--- config.mk ---
export PLATFORM = ihp-sg13g2
export DESIGN_NAME = carregador_operandos_ula_flat
export DESIGN_NICKNAME = d
export VERILOG_FILES = /design/src/rtl/ula_pkg.sv /design/src/rtl/carregador_operandos_ula_if.sv /design/src/rtl/detector_borda.sv /design/src/rtl/carregador_operandos_ula.sv /design/src/flat_wrapper.sv
export SDC_FILE = /design/constraint.sdc
export NUM_CORES = 1
export LEC_CHECK = 0
export ABC_AREA = 1
export BUFFER_PORTS_ARGS = -buffer_cell sg13g2_buf_2
export CORE_UTILIZATION = 52
export CTS_CLUSTER_DIAMETER = 30
export DETAILED_ROUTE_END_ITERATION = 16
export PLACE_DENSITY = 0.84
export REMOVE_ABC_BUFFERS = 1
export SLEW_MARGIN = 10
export SYNTH_ARGS = -nofsm -noshare
export SYNTH_HDL_FRONTEND = slang
export SYNTH_HIERARCHICAL = 1
export SYNTH_SLANG_ARGS = --single-unit
--- constraint.sdc ---
create_clock -name clk -period 1.1 [get_ports clk]
set_input_delay 0.165 -clock clk [delete_from_list [all_inputs] [get_ports clk]]
set_output_delay 0.165 -clock clk [all_outputs]
set_load 0.1 [all_outputs]
--- src/rtl/ula_pkg.sv ---
// Shared definitions for the logic-unit front end: FSM state codes, operation codes, operand width.
package ula_pkg;

   localparam int LARGURA = 8;

   typedef enum logic [1:0] {
      CARREGA_A  = 2'b00,
      CARREGA_B  = 2'b01,
      ENVIA      = 2'b10,
      ESTADO_INV = 2'b11
   } estado_t;

   localparam logic [1:0] OP_AND = 2'b00;
   localparam logic [1:0] OP_OR  = 2'b01;
   localparam logic [1:0] OP_XOR = 2'b10;
   localparam logic [1:0] OP_NOT = 2'b11;

endpackage

--- src/rtl/carregador_operandos_ula_if.sv ---
// Operand bus toward the logic unit: A, B and op qualified by valid, accepted by ready.
interface carregador_operandos_ula_if #(
   parameter int LARGURA = 8
) ();
   logic [LARGURA-1:0] A;
   logic [LARGURA-1:0] B;
   logic [1:0]         op;
   logic               valid;
   logic               ready;

   modport master (output A, output B, output op, output valid, input ready);
   modport slave  (input A, input B, input op, input valid, output ready);
endinterface

--- src/rtl/detector_borda.sv ---
// Two-flop synchronizer plus rising-edge detector; one-cycle pulse two edges after the input rises.
// No debounce: each clean rising edge seen after synchronization yields one pulse.
module detector_borda (
   input  logic clk,
   input  logic rst,
   input  logic btn,
   output logic pulse
);
   logic sync1;
   logic sync2;
   logic prev;

   always_ff @(posedge clk) begin
      if (rst) begin
         sync1 <= 1'b0;
         sync2 <= 1'b0;
         prev  <= 1'b0;
      end else begin
         sync1 <= btn;
         sync2 <= sync1;
         prev  <= sync2;
      end
   end

   assign pulse = sync2 & ~prev;
endmodule

--- src/rtl/carregador_operandos_ula.sv ---
// Loads A then B from switches on confirm, then offers {A,B,op} with valid until ready or cancel.
// Transfer completes on the edge where valid&ready; all outputs registered, results held for display.
module carregador_operandos_ula
   import ula_pkg::*;
#(
   parameter int LARGURA      = ula_pkg::LARGURA,
   parameter int LARGURA_CONT = 8
) (
   input  logic                    clk,
   input  logic                    rst,
   input  logic [LARGURA-1:0]      sw,
   input  logic                    btn_confirma,
   input  logic                    btn_cancela,
   input  logic [1:0]              sel_op,
   carregador_operandos_ula_if.master bus,
   output logic [1:0]              estado,
   output logic [LARGURA_CONT-1:0] cont_ops
);
   logic               pulso_conf;
   logic               pulso_canc;
   estado_t            est;
   logic [LARGURA-1:0] reg_a;
   logic [LARGURA-1:0] reg_b;
   logic [1:0]         reg_op;
   logic               reg_valid;

   detector_borda u_confirma (
      .clk   (clk),
      .rst   (rst),
      .btn   (btn_confirma),
      .pulse (pulso_conf)
   );

   detector_borda u_cancela (
      .clk   (clk),
      .rst   (rst),
      .btn   (btn_cancela),
      .pulse (pulso_canc)
   );

   // sw is asynchronous but the operator holds it steady across the confirm
   // synchronizer delay, so it is captured directly without its own synchronizer.
   always_ff @(posedge clk) begin
      if (rst) begin
         est       <= CARREGA_A;
         reg_a     <= '0;
         reg_b     <= '0;
         reg_op    <= OP_AND;
         reg_valid <= 1'b0;
         cont_ops  <= '0;
      end else begin
         case (est)
            CARREGA_A: begin
               if (!pulso_canc && pulso_conf) begin
                  reg_a <= sw;
                  est   <= CARREGA_B;
               end
            end
            CARREGA_B: begin
               if (pulso_canc) begin
                  reg_a <= '0;
                  est   <= CARREGA_A;
               end else if (pulso_conf) begin
                  reg_b     <= sw;
                  reg_op    <= sel_op;
                  reg_valid <= 1'b1;
                  est       <= ENVIA;
               end
            end
            ENVIA: begin
               // A transfer in the same cycle as cancel still counts.
               if (reg_valid && bus.ready) begin
                  reg_valid <= 1'b0;
                  cont_ops  <= cont_ops + 1'b1;
                  est       <= CARREGA_A;
               end else if (pulso_canc) begin
                  reg_valid <= 1'b0;
                  est       <= CARREGA_A;
               end
            end
            default: begin
               reg_valid <= 1'b0;
               est       <= CARREGA_A;
            end
         endcase
      end
   end

   assign bus.A     = reg_a;
   assign bus.B     = reg_b;
   assign bus.op    = reg_op;
   assign bus.valid = reg_valid;
   assign estado    = est;
endmodule
--- src/flat_wrapper.sv ---
// flat-port wrapper written by rule: the top's interface ports become plain ports
module carregador_operandos_ula_flat import ula_pkg::*;
#(
   parameter int LARGURA      = ula_pkg::LARGURA,
   parameter int LARGURA_CONT = 8
)
  (clk, rst, sw, btn_confirma, btn_cancela, sel_op, estado, cont_ops, bus_A, bus_B, bus_op, bus_valid, bus_ready);
  carregador_operandos_ula_if #(.LARGURA(LARGURA)) bus_i ();
  input  logic clk;
  input  logic rst;
  input  logic [LARGURA-1:0] sw;
  input  logic btn_confirma;
  input  logic btn_cancela;
  input  logic [1:0] sel_op;
  output logic [1:0] estado;
  output logic [LARGURA_CONT-1:0] cont_ops;
  output wire logic [$bits(bus_i.A)-1:0] bus_A;
  output wire logic [$bits(bus_i.B)-1:0] bus_B;
  output wire logic [$bits(bus_i.op)-1:0] bus_op;
  output wire logic [$bits(bus_i.valid)-1:0] bus_valid;
  input wire logic [$bits(bus_i.ready)-1:0] bus_ready;
  assign bus_A = bus_i.A;
  assign bus_B = bus_i.B;
  assign bus_op = bus_i.op;
  assign bus_valid = bus_i.valid;
  assign bus_i.ready = bus_ready;
  carregador_operandos_ula #(.LARGURA(LARGURA), .LARGURA_CONT(LARGURA_CONT)) u_core (.clk(clk), .rst(rst), .sw(sw), .btn_confirma(btn_confirma), .btn_cancela(btn_cancela), .sel_op(sel_op), .bus(bus_i), .estado(estado), .cont_ops(cont_ops));
endmodule
After elaboration in Yosys (flattened, before gate mapping)

Index checks and enable logic that the tools add are counted.

$add $sub $neg: 1
Multiply operators: 0
Div/mod/pow operators: 0
Magnitude comparators: 0
Equal/unequal tests: 8
Shift operators: 0
Mux-type cells: 14
Bitwise operators: 6
Reduce and logical (&&, ||, !) cells: 10

Operator list:

| kind                                                   | count |
|---|---|
| 2-to-1 mux 8 bit                                       | 2 |
| case mux 8 bit (2 select lines)                        | 1 |
| 2-to-1 mux 2 bit                                       | 5 |
| AND reduction 3 bit                                    | 3 |
| adder 8 x 1 -> 8 bit (second input constant)           | 1 |
| inequality test 2 x 1 -> 1 bit (second input constant) | 3 |
| inequality test 3 x 1 -> 1 bit (second input constant) | 2 |
| case mux 2 bit (3 select lines)                        | 1 |
| 2-to-1 mux 1 bit                                       | 4 |
| NOT 1 bit                                              | 4 |
| AND reduction 4 bit                                    | 1 |
| case mux 1 bit (3 select lines)                        | 1 |
| AND 1 bit                                              | 2 |
| == test 2 x 1 -> 1 bit (second input constant)         | 1 |
| == test 2 bit (second input constant)                  | 1 |
| logical AND 1 bit                                      | 2 |
| logical NOT 2 bit                                      | 1 |
| inequality test 2 bit (second input constant)          | 1 |
| AND reduction 2 bit                                    | 1 |
| nonzero test 2 bit                                     | 1 |
| logical NOT 1 bit                                      | 1 |

Register bits after elaboration: 35
Latch bits: 0
Memory bits (writable): 0
ROM bits: 0
Input bits: 15
Output and inout bits: 29
Logic and storage cells: 51
Memories: 0

Depth between registers and ports, before layout

Depth after elaboration: 6
Depth in mapped cells: 8
Gate-level depth less buffers: 8

By module

The synthesis kept the hierarchy.

Modules (own cells, without submodules):

| module                   | instances | cells each | area each (um^2) | sequential area each (um^2) |
|---|---|---|---|---|
| carregador_operandos_ula | 1         | 145        | 2416.8           | 1420.7 |
| detector_borda           | 2         | 11         | 223.2            | 147.0 |

Least setup slack after synthesis

OpenSTA, ideal clock, no wires.

Kind: register to register
Start point: reg u_core.est[1], in the netlist u_core/estado[1]
End point: reg u_core.cont_ops[7]
Data arrival time: 1.165 ns
Data required time: 0.980 ns
Slack: -0.184 ns
Stages on the path, launching flop included: 8
Path buffers: 0
Period minus slack after synthesis: 1.284 ns
Cell sequence: dfrbpq_1 nand2_2 nor2_2 nand3_1 nor2b_2 nand2_2 nand2b_2 nor2b_2

Cells in the longest elaborated chain, start to end: 2

RTL lines:

| item                          | RTL line                       | text |
|---|---|---|
| start, declared               | carregador_operandos_ula.sv:21 | `estado_t est;` |
| start signal, assigned        | carregador_operandos_ula.sv:45 | `est <= CARREGA_A;` |
| start signal, assigned        | carregador_operandos_ula.sv:56 | `est <= CARREGA_B;` |
| start signal, assigned        | carregador_operandos_ula.sv:62 | `est <= CARREGA_A;` |
| == test 2 bit                 | carregador_operandos_ula.sv:52 | `case (est)` |
| AND reduction 2 bit (no line) | --                             |  |
| end signal, assigned          | carregador_operandos_ula.sv:74 | `cont_ops <= cont_ops + 1'b1;` |
| end, declared                 | carregador_operandos_ula.sv:17 | `output logic [LARGURA_CONT-1:0] cont_ops` |

No other way between the ends.
A chain may end at the register's enable or synchronous reset.

Worst setup path in the final report

Start point: reg u_core.u_confirma.sync2
End point: reg u_core.reg_a[1], in the netlist u_core/bus.A[1]

Cells in the longest elaborated chain, start to end: 4

RTL lines:

| item                                     | RTL line                       | text |
|---|---|---|
| start, declared                          | detector_borda.sv:10           | `logic sync2;` |
| start signal, assigned                   | detector_borda.sv:20           | `sync2 <= sync1;` |
| AND 1 bit                                | detector_borda.sv:25           | `assign pulse = sync2 & ~prev;` |
| via u_core.pulso_conf                    | carregador_operandos_ula.sv:19 | `logic pulso_conf;` |
| logical AND 1 bit                        | carregador_operandos_ula.sv:54 | `if (!pulso_canc && pulso_conf) begin` |
| inequality test 2 x 1 -> 1 bit (no line) | --                             |  |
| AND reduction 3 bit (no line)            | --                             |  |
| end signal, assigned                     | carregador_operandos_ula.sv:55 | `reg_a <= sw;` |
| end, declared                            | carregador_operandos_ula.sv:22 | `logic [LARGURA-1:0] reg_a;` |

The timed path passes the listed nets, and every way through them passes these cells.

==> impl_metrics.tcl <==
set metrics [dict create \
    multiInputGateArea_um2 911 \
    placed_cells 248 \
    fin_ws_ns 0.0433 \
    nNetsFinal 276 \
    swShare_pct 24.0 \
    synth_top_cell_area_share_pct 59.9 \
    post-place-ws_ns 0.0479 \
    path_cells "inv_4 > nor2_2 > inv_1 > o21ai_1 > nand2_2 > buf_1 > a21oi_1 > nor3_1" \
    mostFrequentLayoutCells "buf_2 (45), tiehi (35), dfrbpq_1 (33), inv_1 (21), a21oi_1 (21)" \
    ir_drop_mv 7.69 \
    fmax_ghz 0.946 \
    skew_ns 0.00367 \
    leakagePower_nw 116 \
    cpPeakStageDelay_ns 0.20 \
    path_clk_slew_ns 0.04 \
    min_period_over_period_pct 96.1 \
    timing.slew.headroom_pct 91.1 \
    metal2_length_um 2890 \
    grt_use_total_pct 5.78 \
    synth.distinct_cells 22 \
    drive_gt1_share_pct 32.2 \
    slew_viol_final 0 \
    cts_buffers 9 \
    regArea_um2 1720 \
    drv_cap 0 \
    die_h_um 109 \
    finalInstanceArea_um2 3700 \
    avgSynthCellArea_um2 17.1 \
    power.density_nw_per_um2 802 \
    switchingPower_mw 0.711 \
    start_util_pct 53.9 \
    port_buffers 43 \
    ys_ff_latch 35 \
    root_buffer "buf_4" \
    wire_per_inst_um 18.0 \
    intPower_mw 2.25 \
    crit_path_end_kind "flip-flop" \
    cp.required_ns 1.19 \
    nWellTaps 0 \
    pin_count 44 \
    place_congestion 0.477 \
    fin_setup_tns_ns 0 \
    drc 0 \
    cts_buffer_depth 2 \
    grt_max_degree 9 \
    wl_metal4_um 68 \
    final_antenna_net_count 0 \
    postCtsHoldBufs 0 \
    die_area_um2 11900 \
    setup_viol 0 \
    grt_pass1_vias 1266 \
    p_seq_share_pct 62.6 \
    rsz0062_at_grt "yes" \
    gr-total-overflow 0 \
    h-tree-depth 3 \
    synth_area_um2 2860 \
    core-area_um2 5310 \
    ys_seq_area_share_pct 59.9 \
    status "complete, no violations" \
    hold_path_class "in -> reg" \
    synth_area_leaders "dfrbpq_1 (60%), a21oi_1 (6.7%), nor3_1 (4.8%)" \
    fin_cells 264 \
    pwr-share-comb_pct 17.1 \
    wirelength_um 4740 \
    n_fill_cell 279 \
    cts_tree "built" \
    p_clk_share_pct 20.3 \
    syn_to_final_growth_pct 29.2 \
    cts.sinks 35 \
    hpwl_um 3810 \
    num_rows 19 \
    worstSetupPathType "reg -> reg" \
    critPathBufInv 3 \
    worstPathMaxFanout 8 \
    insertion_delay_ns 0.22 \
    wl_metal3_um 1790 \
    crit_family "buffers and inverters" \
    period_minus_slack_ns 1.06 \
    die_x_um 109 \
    viasPerCell 4.84 \
    hold_viol 0 \
    first_iter_violations 56 \
    layout_commonest_cell "buf_2" \
    antenna_cells 0 \
    syn_inst 167 \
    fanout_violations 0 \
    max_slew.worst_pin.slew_ns 0.223 \
    grt_pass1_wl_um 7430 \
    cp_slowest_cell "dfrbpq_1" \
    antenna_found_initial 0 \
    total_power_mw 2.97 \
    arrival_ns 1.15 \
    ys_warn_count 6 \
    vias 1279 \
    place_area_um2 3520 \
    start_kind "flip-flop" \
    drt-pass1-iter-count 4 \
    synth_top_area_cell "dfrbpq_1" \
]
[logic make-up after synthesis]
| logic type | Yosys count | synth area share [%] |
|---|---|---|
| AND/OR/NAND/NOR | 66 | 21.4 |
| flip-flops | 35 | 59.9 |
| AO/OA/AOI/OAI | 33 | 10.5 |
| buffers and inverters | 30 | 7.54 |
| other | 3 | 0.760 |
[worst paths after layout]
| check | start | end | slack, ns | depth (start not counted) |
|---|---|---|---|---|
| max | u_core/u_confirma/sync2 | u_core/bus.A[1] | 0.04 | 8 |
| min | btn_confirma | u_core/u_confirma/sync1 | 0.08 | 3 |
| max reg2reg | u_core/u_confirma/sync2 | u_core/bus.A[1] | 0.04 | 8 |
| min reg2reg | u_core/u_confirma/sync1 | u_core/u_confirma/sync2 | 0.25 | 2 |
[registers in the layout, indices dropped and copies added (netlist names), 2 cells and up]
signal           cells
u_core/bus.op        2
u_core/estado        2
u_core/bus.A         8
u_core/bus.B         8
u_core/cont_ops      8
[cell usage after synthesis (all sizes together)]
cell type / n
nand4: 2
nor3: 15
nand3: 3
nand2: 12
buf: 5
tiehi: 3
nand3b: 1
inv: 25
and2: 1
o21ai: 12
nand2b: 1
dfrbpq: 35
a21oi: 21
nor2: 26
nor2b: 5
[cell type report]
type | instances | area share (%)
clock buffer | 9 | 3.53
clock inverter | 5 | 0.736
inverter | 25 | 4.61
multi-input combinational | 99 | 24.6
sequential | 35 | 46.4
tie | 35 | 6.87
timing repair buffer | 56 | 13.2
[stage by stage]
| stage | util [%] | hold slack, ns |
|---|---|---|
| 3_3_place_gp | 66.4 | 0.241 |
| 6_report | 69.7 | 0.0832 |
| 3_5_place_dp | 66.4 | 0.242 |
| 2_1_floorplan | - | 0.218 |
| 5_1_grt | 69.7 | 0.0620 |
| 4_1_cts | 69.3 | 0.0766 |
[what timing repair did]
action	4_1_cts	5_1_grt
gates resized for setup	0	2
setup buffers	0	2
hold endpoints to repair	0	0
setup endpoints to repair	0	11
[per-layer routing]
| metal | share of wire, % | GRT usage [%] | vias to the layer above |
|---|---|---|---|
| Metal4 | 1.4 | 0 | 0 |
| Metal5 | 0 | 0 | - |
| Metal3 | 38 | 7.81 | 19 |
| Metal1 | - | - | 723 |
| Metal2 | 61 | 16.5 | 537 |
[power by group through the flow]
stage / clock network (mW) / logic (mW) / registers [mW]
after global placement: 0 / 0.496 / 1.87
final: 0.602 / 0.507 / 1.86
after global routing: 0.670 / 0.539 / 1.86
after CTS: 0.615 / 0.503 / 1.86
after floorplan: 0 / 0.140 / 2.11
after detailed placement: 0 / 0.502 / 1.88
[worst register-to-register path: cells and delay by family, from the launching register on]
kind	cells	stage delay, ns
compound gates	2	0.25
simple gates	3	0.23
flops	1	0.20
buf+inv	3	0.25
Note: power is estimated with default switching activity, not from simulation.
